File: src/rtl/li_pkg.sv
// Shared definitions for the latency-insensitive merge slice: reset level,
// a ceiling-log2 helper and a width-parameterised token typedef macro.

`ifndef LI_PKG_SV
`define LI_PKG_SV

// Declares a single-field token struct of the given data width.
`define LI_TOK_TYPEDEF(name, w) typedef struct packed { logic [(w)-1:0] data; } name;

package li_pkg;

    // Level of reset_n that holds the logic in reset.
    localparam logic RST_ACTIVE = 1'b0;

    // Ceiling log2, used for index widths; returns 0 for value <= 1.
    function automatic int clog2(input int value);
        int r;
        r = 0;
        while ((1 << r) < value) begin
            r = r + 1;
        end
        return r;
    endfunction

endpackage

`endif

File: src/rtl/li_skid_fifo2.sv
// Two-entry flow-through FIFO for one upstream link. When empty, the
// incoming token is presented on dout in the same cycle so it can be taken
// straight into the output register; stop is registered and rises when the
// FIFO will hold two tokens after the current edge.

module li_skid_fifo2
    import li_pkg::*;
#(
    parameter int WIDTH = 6
) (
    input  logic             clk,
    input  logic             reset_n,
    input  logic             push,
    input  logic [WIDTH-1:0] din,
    input  logic             pop,
    output logic [WIDTH-1:0] dout,
    output logic             not_empty,
    output logic             stop
);

    `LI_TOK_TYPEDEF(tok_t, WIDTH)

    tok_t       head_q;
    tok_t       tail_q;
    logic [1:0] count_q;
    logic [1:0] count_nxt;

    // Occupancy after this edge; push+pop together leaves it unchanged.
    always_comb begin
        // NOTE: every combinational output gets a default first so no path leaves it unassigned and a latch is inferred.
        count_nxt = count_q;
        case ({push, pop})
            2'b10:   count_nxt = count_q + 2'd1;
            2'b01:   count_nxt = count_q - 2'd1;
            default: count_nxt = count_q;
        endcase
    end

    // Occupancy and the registered full flag that backpressures upstream.
    always_ff @(posedge clk) begin
        // NOTE: sequential state uses non-blocking assignments so every flop samples pre-edge values.
        if (reset_n == RST_ACTIVE) begin
            count_q <= 2'd0;
            stop    <= 1'b0;
        end else begin
            count_q <= count_nxt;
            stop    <= (count_nxt == 2'd2);
        end
    end

    // Token storage; head_q is the oldest entry, tail_q the second.
    always_ff @(posedge clk) begin
        // NOTE: storage is left unreset; count_q alone decides which entries are meaningful.
        case ({push, pop})
            2'b10: begin
                if (count_q == 2'd0) begin
                    head_q.data <= din;
                end else begin
                    tail_q.data <= din;
                end
            end
            2'b01:   head_q <= tail_q;
            2'b11:   head_q.data <= din;
            default: ;
        endcase
    end

    assign dout      = (count_q == 2'd0) ? din : head_q.data;
    assign not_empty = (count_q != 2'd0) | push;

endmodule

File: src/rtl/li_rr_merge.sv
// N-to-1 round-robin merge for valid/stop latency-insensitive links.
// Each requester feeds a two-entry FIFO; a rotating-priority arbiter picks
// one non-empty FIFO per cycle into a single output register, tagging the
// token with its source index.

module li_rr_merge
    import li_pkg::*;
#(
    parameter  int WIDTH = 6,
    parameter  int N     = 4,
    localparam int IDXW  = clog2(N)
) (
    input  logic               clk,
    input  logic               reset_n,
    input  logic [N*WIDTH-1:0] in_data,
    input  logic [N-1:0]       in_valid,
    output logic [N-1:0]       in_stop,
    output logic [WIDTH-1:0]   out_data,
    output logic               out_valid,
    output logic [IDXW-1:0]    out_src,
    input  logic               out_stop
);

    logic [N-1:0]     push;
    logic [N-1:0]     req;
    logic [N-1:0]     grant;
    logic [WIDTH-1:0] head [N];
    logic             ld;
    logic             any_req;
    logic [IDXW-1:0]  win_idx;
    logic [IDXW-1:0]  rr_ptr;
    logic [IDXW-1:0]  rr_nxt;

    for (genvar g = 0; g < N; g++) begin : g_in
        assign push[g] = in_valid[g] & ~in_stop[g];

        li_skid_fifo2 #(
            .WIDTH(WIDTH)
        ) u_buf (
            .clk      (clk),
            .reset_n  (reset_n),
            .push     (push[g]),
            .din      (in_data[g*WIDTH +: WIDTH]),
            .pop      (grant[g]),
            .dout     (head[g]),
            .not_empty(req[g]),
            .stop     (in_stop[g])
        );
    end

    // The output register may take a new token when empty or being drained.
    assign ld = ~out_valid | ~out_stop;

    // Rotating-priority scan: walk offsets from farthest to nearest so the
    // first requester at or after rr_ptr is the one left standing.
    always_comb begin
        any_req = 1'b0;
        win_idx = '0;
        for (int off = N - 1; off >= 0; off--) begin
            if (req[(int'(rr_ptr) + off) % N]) begin
                any_req = 1'b1;
                win_idx = IDXW'((int'(rr_ptr) + off) % N);
            end
        end
    end

    // One-hot grant, only when the output register can accept.
    always_comb begin
        grant = '0;
        if (ld && any_req) begin
            grant[win_idx] = 1'b1;
        end
    end

    assign rr_nxt = (win_idx == IDXW'(N - 1)) ? '0 : win_idx + IDXW'(1);

    // Output register and round-robin pointer, both advanced only on a grant.
    always_ff @(posedge clk) begin
        if (reset_n == RST_ACTIVE) begin
            out_valid <= 1'b0;
            out_data  <= '0;
            out_src   <= '0;
            rr_ptr    <= '0;
        end else if (ld) begin
            if (any_req) begin
                out_valid <= 1'b1;
                out_data  <= head[win_idx];
                out_src   <= win_idx;
                rr_ptr    <= rr_nxt;
            end else begin
                out_valid <= 1'b0;
            end
        end
    end

endmodule

File: config.mk
export PLATFORM = ihp-sg13g2
export DESIGN_NAME = li_rr_merge
export DESIGN_NICKNAME = d
export VERILOG_FILES = /design/src/rtl/li_pkg.sv /design/src/rtl/li_skid_fifo2.sv /design/src/rtl/li_rr_merge.sv
export SDC_FILE = /design/constraint.sdc
export NUM_CORES = 1
export LEC_CHECK = 0
export CAP_MARGIN = 10
export CORE_MARGIN = 20
export CORE_UTILIZATION = 40
export DETAILED_ROUTE_END_ITERATION = 16
export DONT_BUFFER_PORTS = 1
export PLACE_DENSITY = 0.64
export SYNTH_ARGS = -nofsm -noshare
export SYNTH_HDL_FRONTEND = slang
export SYNTH_SLANG_ARGS = --single-unit
File: constraint.sdc
create_clock -name clk -period 1.7 [get_ports clk]
set_input_delay 0.17 -clock clk [delete_from_list [all_inputs] [get_ports clk]]
set_output_delay 0.17 -clock clk [all_outputs]
set_load 0.05 [all_outputs]
**Word level (Yosys, flattened, before mapping)**

Cells that the tools add are included.

- Register bits after elaboration: 71
- Input bits: 31
- Output and inout bits: 13

- Add/subtract/negate cells: 12
- $lt $le $gt $ge: 7
- Eq/ne operators: 17
- Mux-type cells: 39
- Bitwise operators: 23
- Reductions and logical operators: 22

Operator list:

| operator | number |
|---|---|
| $pmux W6 S3 | 4 |
| $mux W6 | 6 |
| $eq A2 B2 Y1 const B | 13 |
| $pmux W2 S2 | 4 |
| $mux W1 | 13 |
| $add A2 B1 Y2 const B | 6 |
| $bmux W6 S2 | 1 |
| $lt A3 B4 Y1 const B | 3 |
| $reduce_bool A3 Y1 | 4 |
| $mux W2 | 5 |
| $not A1 Y1 | 10 |
| $reduce_and A2 Y1 | 5 |
| $bmux W1 S2 | 4 |
| $eq A2 B1 Y1 const B | 4 |
| $logic_not A2 Y1 | 4 |
| $reduce_bool A2 Y1 | 4 |
| $sub A2 B1 Y2 const B | 4 |
| $lt A2 B3 Y1 const B | 2 |
| $reduce_or A2 Y1 | 3 |
| $or A1 B1 Y1 | 5 |
| $add A2 B2 Y2 const B | 2 |
| $and A1 B1 Y1 | 4 |
| $mux W4 | 1 |
| $and A1 B1 Y1 const A | 3 |
| other kinds (5) | 6 |

**Longest topological paths before layout**

Gate-level depths: netlist of run 1.

- Depth in word-level cells: 18
- Gate-level depth with buffers: 11
- Gate-level depth less buffers: 7

**Modules after synthesis**

Synthesis of run 1 repeated with hierarchy kept, for this count alone.

- Cells, all modules: 491
- Area, all modules: 8077.5 um^2

Modules (own cells, without submodules):

| module | instances | cells each | area each (um^2) | sequential area each (um^2) |
|---|---|---|---|---|
| li_skid_fifo2 | 4 | 88 | 1565.8 | 734.8 |
| li_rr_merge | 1 | 139 | 1814.3 | 538.9 |

**Least setup slack after synthesis of run 1**

No wires, ideal clock.

- Path kind: register to register
- Start point: register g_in[2].u_buf.count_q[0]
- End point: register g_in[3].u_buf.tail_q[0] in the netlist's numbering
- Arrival time: 1.331 ns
- Data required time: 1.578 ns
- Path slack: 0.247 ns
- Stages on the path, launching flop included: 10
- Path buffers: 2
- Period minus slack after synthesis: 1.453 ns
- Cell sequence: dfrbpq_1 buf_8 nor2_2 nand2_1 a221oi_1 or2_1 buf_2 o21ai_1 nor2_2 mux2_1

- Cells in the longest elaborated chain, start to end: 16

Ends and longest elaborated chain:

| item | RTL line | text |
|---|---|---|
| start: declaration | li_skid_fifo2.sv:25 | `logic [1:0] count_q;` |
| start signal: assignment | li_skid_fifo2.sv:46 | `count_q <= count_nxt;` |
| $reduce_bool A2 Y1 * | li_skid_fifo2.sv:69 | `assign not_empty = (count_q != 2'd0) \| push;` |
| $or A1 B1 Y1 * | li_skid_fifo2.sv:69 |  |
| $bmux W1 S2 | li_rr_merge.sv:60 | `if (req[(int'(rr_ptr) + off) % N]) begin` |
| $mux W1 (not written as such) (2 in a row) | li_rr_merge.sv:60 |  |
| $mux W2 (4 in a row) | li_rr_merge.sv:60 |  |
| $lt A2 B3 Y1 (not written as such) / $ge A2 B1 Y1 (equally long branches) | li_rr_merge.sv:71 | `grant[win_idx] = 1'b1;` |
| $logic_and A1 B1 Y1 (not written as such) | li_rr_merge.sv:71 |  |
| $mux W1 (not written as such) | li_rr_merge.sv:71 |  |
| $demux W1 S2 | li_rr_merge.sv:71 |  |
| $mux W4 * | li_rr_merge.sv:70 | `if (ld && any_req) begin` |
| $eq A2 B2 Y1 * | li_skid_fifo2.sv:54 | `case ({push, pop})` |
| $reduce_and A2 Y1 (no line) * | -- |  |
| end: declaration | li_skid_fifo2.sv:24 | `tok_t tail_q;` |

Every way passes the cells marked *; elsewhere a longest branch is shown, timed or not. The select of a mux whose other input is x is not followed.
A chain may end at the register's enable or synchronous reset.

**Worst setup path in the final report of run 1**

- Start point: register g_in[0].u_buf.count_q[1]
- End point: register g_in[3].u_buf.tail_q[4] in the netlist's numbering

- Cells in the longest elaborated chain, start to end: 16

Ends and longest elaborated chain:

| item | RTL line |
|---|---|
| start: declaration | li_skid_fifo2.sv:25 |
| start signal: assignment | li_skid_fifo2.sv:46 |
| $reduce_bool A2 Y1 * | li_skid_fifo2.sv:69 |
| $or A1 B1 Y1 * | li_skid_fifo2.sv:69 |
| $bmux W1 S2 | li_rr_merge.sv:60 |
| $mux W1 (not written as such) (2 in a row) | li_rr_merge.sv:60 |
| $mux W2 (4 in a row) | li_rr_merge.sv:60 |
| $lt A2 B3 Y1 (not written as such) / $ge A2 B1 Y1 (equally long branches) | li_rr_merge.sv:71 |
| $logic_and A1 B1 Y1 (not written as such) | li_rr_merge.sv:71 |
| $mux W1 (not written as such) | li_rr_merge.sv:71 |
| $demux W1 S2 | li_rr_merge.sv:71 |
| $mux W4 * | li_rr_merge.sv:70 |
| $eq A2 B2 Y1 * | li_skid_fifo2.sv:54 |
| $reduce_and A2 Y1 (no line) * | -- |

Marks and branches as above.

==> results of run 1 <==
==> metrics by stage <==
step	worst slack (ps)	cell area, sq um	total power, mW	cells
6_report	98.04	8735	7.223	598
5_1_grt	2.894	8735	7.657	598
4_1_cts	64.04	8637	7.193	591
3_5_place_dp	78.40	7787	5.933	540
3_3_place_gp	123.7	7787	5.877	540
2_1_floorplan	247.2	7900	5.492	546
==> logic make-up after synthesis <==
logic type | after synthesis
AND/OR/NAND/NOR | 183
AO/OA/AOI/OAI | 105
buffers and inverters | 84
flip-flops | 71
multiplexers | 27
XOR/XNOR | 5
other | 1
==> critical path, cell delays in order, from the launching register on <==
cell,delay [ps]
dfrbpq_1,200
or2_2,190
o21ai_1,140
buf_2,120
a21oi_1,100
or2_1,200
o21ai_1,210
nor2_2,150
mux2_1,160
==> sequential cells by signal, summed over array words and instances, names as in the netlist <==
register / flops
g_in.u_buf.tail_q: 24
out_src: 2
out_data: 6
g_in.u_buf.stop: 4
rr_ptr: 2
g_in.u_buf.count_q: 8
g_in.u_buf.head_q: 24
out_valid: 1
==> placed cells by master (no fill, tap or decap), types with 2 or more instances in the layout <==
cell type,instances
and3_1,2
nand2_1,35
or2_1,17
a22oi_1,15
a21oi_2,3
xnor2_1,4
or2_2,2
or4_1,2
mux2_1,27
nand4_1,18
dfrbpq_1,71
a221oi_1,21
inv_1,58
a21oi_1,34
tiehi,71
nor3_2,3
o21ai_1,29
nor2_2,11
a21o_1,3
nor4_2,2
buf_8,17
buf_2,6
nor4_1,3
nor2_1,55
nand2b_1,4
nand3_1,7
nor3_1,4
dlygate4sd3_1,26
nor2b_1,7
buf_1,28
and2_1,5
==> power by group <==
| part | switching, mW | internal (mW) |
|---|---|---|
| logic | 1.37 | 0.975 |
| clock network | 0.462 | 0.724 |
| registers | 0.396 | 3.30 |
| total | 2.23 | 4.99 |
==> timing repair <==
item	in CTS	in global routing
setup buffers	0	6
endpoints found under the setup margin	0	40
hold buffers	25	1
endpoints found under the hold margin	50	1
gates resized for setup	0	5
==> worst max path at each step <==
stage	from	endpoint	cells past startpoint
after floorplan	g_in[2].u_buf.count_q[0]	g_in[3].u_buf.tail_q[0]	9
after global placement	g_in[2].u_buf.count_q[0]	g_in[0].u_buf.tail_q[1]	7
after detailed placement	g_in[0].u_buf.count_q[1]	g_in[3].u_buf.head_q[1]	8
after CTS	g_in[0].u_buf.count_q[1]	g_in[3].u_buf.head_q[1]	8
after global routing	g_in[2].u_buf.stop	g_in[3].u_buf.tail_q[5]	7
final	g_in[0].u_buf.count_q[1]	g_in[3].u_buf.tail_q[4]	8
==> metal layers <==
layer | track usage, % | vias up
Metal5 | 0.07969 | -
Metal2 | 15.08 | 1520
Metal3 | 9.788 | 100
Metal4 | 0.1027 | 0
Metal1 | - | 1847
==> final cells by class <==
type                    count  area (sq um)  area share (%)
flip-flops and latches     71          3478           39.82
clock inverters             9         48.99          0.5609
tie cells                  71         515.3           5.899
multi-input cells         320          3328           38.10
clock buffers              17         391.9           4.487
repair buffers             61         705.8           8.081
inverters                  49         266.7           3.054
==> run metrics, run 1 <==
Clk Latency, worst-skew pair=330 ps; Max clock buf depth=2; FF+latch count, synth=between 70 and 80; drt drc=0; Overflow after GRT=0; fin crit share=94.23%; Setup Skew=5.011 ps; Setup-failing EPs final=0; clock sink count=between 70 and 80; DRT iter0 DRCs=~170; largest net degree at the start of global routing=17; count leader, synth=dfrbpq_1; Filler cells=1035; yosys warns=1; Hold Crit Start=reset_n; Buffers on Ports=0; Ports=between 40 and 50; critical path class=flop to flop; clock-pin slew on the worst setup and hold paths=30 ps; Max Fanout on Critical Path=8; violated checks=fanout limit; Yosys cell types=35; max-slew violations=0; mux share of post-synthesis cell area=6.628%; initial antenna violation count=0; Synth Cell Area=0.007392 sq mm; core region area=between 0.015 and 0.02 sq mm; Hold Path End=g_in[1].u_buf.stop; Max VDD drop=approximately 0.018 V; Startpoint Class=flop; final hold vios=0; pins over their fanout limit=1; compound-cell area share of the yosys netlist=15.16%; post-route ant nets=0; HP Class=input pin to flop; FP Rows=35; Critical Path RT=1910 ps; top_reg_cell synth=dfrbpq_1; R2R Path Start=g_in[0].u_buf.count_q[1]; CTS tree=built; via density per instance=5.798; Root Buffer=buf_4; Hold Path Cell Cnt=2; cell count after synthesis=476; Final nets=between 600 and 700; slew margin rel.=between 80 and 90%; routed wl Metal3=6073 microns; reg2reg end=g_in[3].u_buf.tail_q[4]; Post-synth top cells=dfrbpq_1 (71), nor2_1 (56), inv_1 (49); P_leak=around 620 nW; combinational family with the most area after synthesis=simple AND/OR/NAND/NOR gates; fmax=624.2 MHz; setup TNS=0 ps; drt first pass iters=4; initial core utilization=41.28%; tap cell count=0; Yosys top cell by area=dfrbpq_1; Worst Tran Pin Value=321.0 ps; P per Cell Area=827.0 mW/mm^2; via count=3467; GRT Util Overall=6.110%; area grow syn2layout=18.16%; Simple-Gate Fraction of Synth Area=around 22%; Synth area leaders=dfrbpq_1 (47%), mux2_1 (6.6%), nor2_1 (5.5%), a21oi_1 (4.2%), a221oi_1 (4.1%); worst reg2reg path depth=8; Reg2Reg Setup Slack=100 ps; first-pass GRT wire length=21530 microns; Die Ht=between 150 and 200 microns; Metal2 wire length=between 7000 and 8000 microns; final hold slack=21.91 ps; Die Footprint=0.03095 sq mm; Yosys top cell area share=47.06%; Setup crit end kind=flop; RSZ-0062 raised after global routing=no; Avg Cell Area, Syn=~16 sq um; Top Metal Used=Metal4; Final Wtd Congestion=approximately 0.49; sequential area share after synthesis=47.06%; total wire length=13670 microns; post-route minimum period=1602 ps; dpl hpwl=10590 microns; Layout Utilization=48.77%; Metal4 wire length=585 microns; # H-tree levels=4; outcome=finished, violations left; Inserted Clock Buffers=17; vias in the first global route=3457; worst path arrival time=1810 ps; Routed WL per cell=22.87 microns; Max-cap violations=0; n_diodes=0; share of layout cells above drive strength 1=8.027%; Die W=about 180 microns; XOR/XNOR Fraction of Synth Area=0.9819%
Power figures use the tool's default switching activity.
==> inputs of run 2 (changes only) <==
- CTS_BUF_LIST: default -> sg13g2_buf_16
==> run 2 against run 1 <==
Compared with the run above: non-clock buffer count decreased by 28; sequential power about the same; clock skew increased by 0.92 ps; setup slack got worse by 3.6 ps; flip-flop and latch count unchanged; routed wire length decreased by 1.2%; die area unchanged; worst hold slack improved by 45 ps; critical path depth unchanged; the run still ends with fanout limit unresolved; maximum frequency decreased by 0.23%.
==> run metrics, run 2 (same netlist as run 1, synthesis figures left out) <==
Max VDD drop=0.01512 V (was 0.01850 V); CTS tree=built (unchanged); Die W=175.9 microns (unchanged); drt first pass iters=4 (unchanged); first-pass GRT wire length=21340 microns (was 21530 microns); outcome=finished, violations left (unchanged); Setup-failing EPs final=0 (unchanged); post-route ant nets=0 (unchanged); Final Instance Area=0.008682 sq mm (was 0.008735 sq mm); area grow syn2layout=17.45% (was 18.16%); Startpoint Class=flop (unchanged); violated checks=fanout limit (unchanged); total wire length=13510 microns (was 13670 microns); critical path's most frequent cell=o21ai_1 (unchanged); n_diodes=0 (unchanged); Die Ht=175.9 microns (unchanged); Worst Tran Pin Value=330.7 ps (was 321.0 ps); Setup Skew=5.933 ps (was 5.011 ps); Layout Utilization=48.48% (was 48.77%); Pwr Total=8.055 mW (was 7.223 mW); via count=3361 (was 3467); Slowest-stage cell, CP=o21ai_1 (unchanged); vias in the first global route=3365 (was 3457); non-filler instance count after layout=570 (was 598); Metal2 wire length=7148 microns (was 7015 microns); core region area=0.01791 sq mm (unchanged); Clk Latency, worst-skew pair=210 ps (was 330 ps); # H-tree levels=4 (unchanged); share of layout cells above drive strength 1=8.246% (was 8.027%); Max Fanout on Critical Path=8 (unchanged); Root Buffer=buf_16 (was buf_4); Worst path top cell family by delay=compound AO/OA/AOI/OAI gates (was simple AND/OR/NAND/NOR gates); Slowest Stage Delay on Critical Path=310 ps (was 210 ps); Top Registers=g_in.u_buf.head_q x24, g_in.u_buf.tail_q x24, g_in.u_buf.count_q x8 (unchanged); final hold slack=67.29 ps (was 21.91 ps); final hold vios=0 (unchanged); Critical Path RT=1760 ps (was 1910 ps); Routed WL per cell=23.69 microns (was 22.87 microns); max-slew violations=0 (unchanged); critical path class=flop to flop (unchanged); P per Cell Area=927.8 mW/mm^2 (was 827.0 mW/mm^2); Ports=44 (unchanged); Die Footprint=0.03095 sq mm (unchanged); crit path buf inv count=1 (unchanged); setup TNS=0 ps (unchanged); DRT iter0 DRCs=151 (was 167); drt drc=0 (unchanged); dpl cells=540 (unchanged); Area after DPL=0.007787 sq mm (unchanged); initial core utilization=41.28% (unchanged); clock-pin slew on the worst setup and hold paths=20 ps (was 30 ps); Max-cap violations=0 (unchanged); worst path arrival time=1670 ps (was 1810 ps); pre-CTS setup slack=78.40 ps (unchanged); FP Rows=35 (unchanged); initial antenna violation count=0 (unchanged); P_leak=624.4 nW (was 619.6 nW); RSZ-0062 raised after global routing=no (unchanged); dpl hpwl=10590 microns (unchanged); largest net degree at the start of global routing=19 (was 17); fmax=622.8 MHz (was 624.2 MHz); via density per instance=5.896 (was 5.798); crit path cell chain=or2_2, o21ai_1, buf_2, a21oi_1, or2_1, o21ai_1, nor2_1, a221oi_1 (was or2_2, o21ai_1, buf_2, a21oi_1, or2_1, o21ai_1, nor2_2, mux2_1); Inserted Clock Buffers=17 (unchanged); Metal4 wire length=473 microns (was 585 microns); Final Wtd Congestion=0.4875 (unchanged); routed wl Metal3=5883 microns (was 6073 microns); Buffers on Ports=0 (unchanged); fin crit share=94.45% (was 94.23%); HP Class=input pin to flop (unchanged); pins over their fanout limit=1 (unchanged); GRT Util Overall=6.123% (was 6.110%); Final nets=594 (was 622); clock sink count=71 (unchanged); tap cell count=0 (unchanged); Max clock buf depth=2 (unchanged); Overflow after GRT=0 (unchanged); post-route minimum period=1606 ps (was 1602 ps); setup ws final=94.42 ps (was 98.04 ps); commonest non-fill, non-tap cells in the layout=dfrbpq_1 (71), tiehi (71), inv_1 (58) (unchanged); Setup crit end kind=flop (unchanged); slew margin rel.=86.81% (was 87.20%)
==> run 2: changes by cell type in the layout (fill, tap and decap cells not counted) <==
| cell | before | now |
|---|---|---|
| dlygate4sd3_1 | 26 | 0 |
| buf_16 | 0 | 17 |
| buf_8 | 17 | 1 |
| buf_2 | 6 | 4 |
| a21oi_1 | 34 | 33 |
| a21oi_2 | 3 | 4 |
| and2_1 | 5 | 6 |
| and2_2 | 1 | 0 |
| buf_1 | 28 | 27 |
==> run 2: routing by layer <==
metal	up-vias	share of wire [%]	GRT usage, %
Metal3	87	44	9.518
Metal1	1795	-	-
Metal5	-	0	0
Metal4	0	3.5	0.2640
Metal2	1479	53	15.43
==> run 2: timing repair <==
| action | 4_1_cts | 5_1_grt |
|---|---|---|
| endpoints found under the hold margin | 0 | 0 |
| setup buffers | 0 | 4 |
| hold buffers | 0 | 0 |
| gates resized for setup | 0 | 6 |
| setup endpoints to repair | 0 | 42 |
==> run 2: worst paths after layout <==
path                              to                startpoint  cells after the start  slack [ps]
max          g_in[3].u_buf.head_q[1]  g_in[0].u_buf.count_q[1]                      8          90
min               g_in[2].u_buf.stop                   reset_n                      2          70
min reg2reg  g_in[1].u_buf.head_q[0]   g_in[1].u_buf.tail_q[0]                      2         300
max reg2reg  g_in[3].u_buf.head_q[1]  g_in[0].u_buf.count_q[1]                      8          90
==> run 2: area by class of cell <==
type,instances,area (sq um)
fillers,1037,9226
flip-flops and latches,71,3478
multi-input cells,320,3331
clock buffers,17,771.1
tie cells,71,515.3
repair buffers,33,270.3
inverters,49,266.7
clock inverters,9,48.99
==> run 2: worst register-to-register path, stage delays in order, from the launching register on <==
cell	delay, ps
dfrbpq_1	200
or2_2	190
o21ai_1	140
buf_2	120
a21oi_1	100
or2_1	200
o21ai_1	310
nor2_1	90
a221oi_1	110
==> run 2: where the power goes <==
group	internal (mW)	switching, mW	total, mW
clock network	1.46	0.585	2.04
logic	0.945	1.37	2.31
registers	3.30	0.400	3.70
total	5.70	2.35	8.05
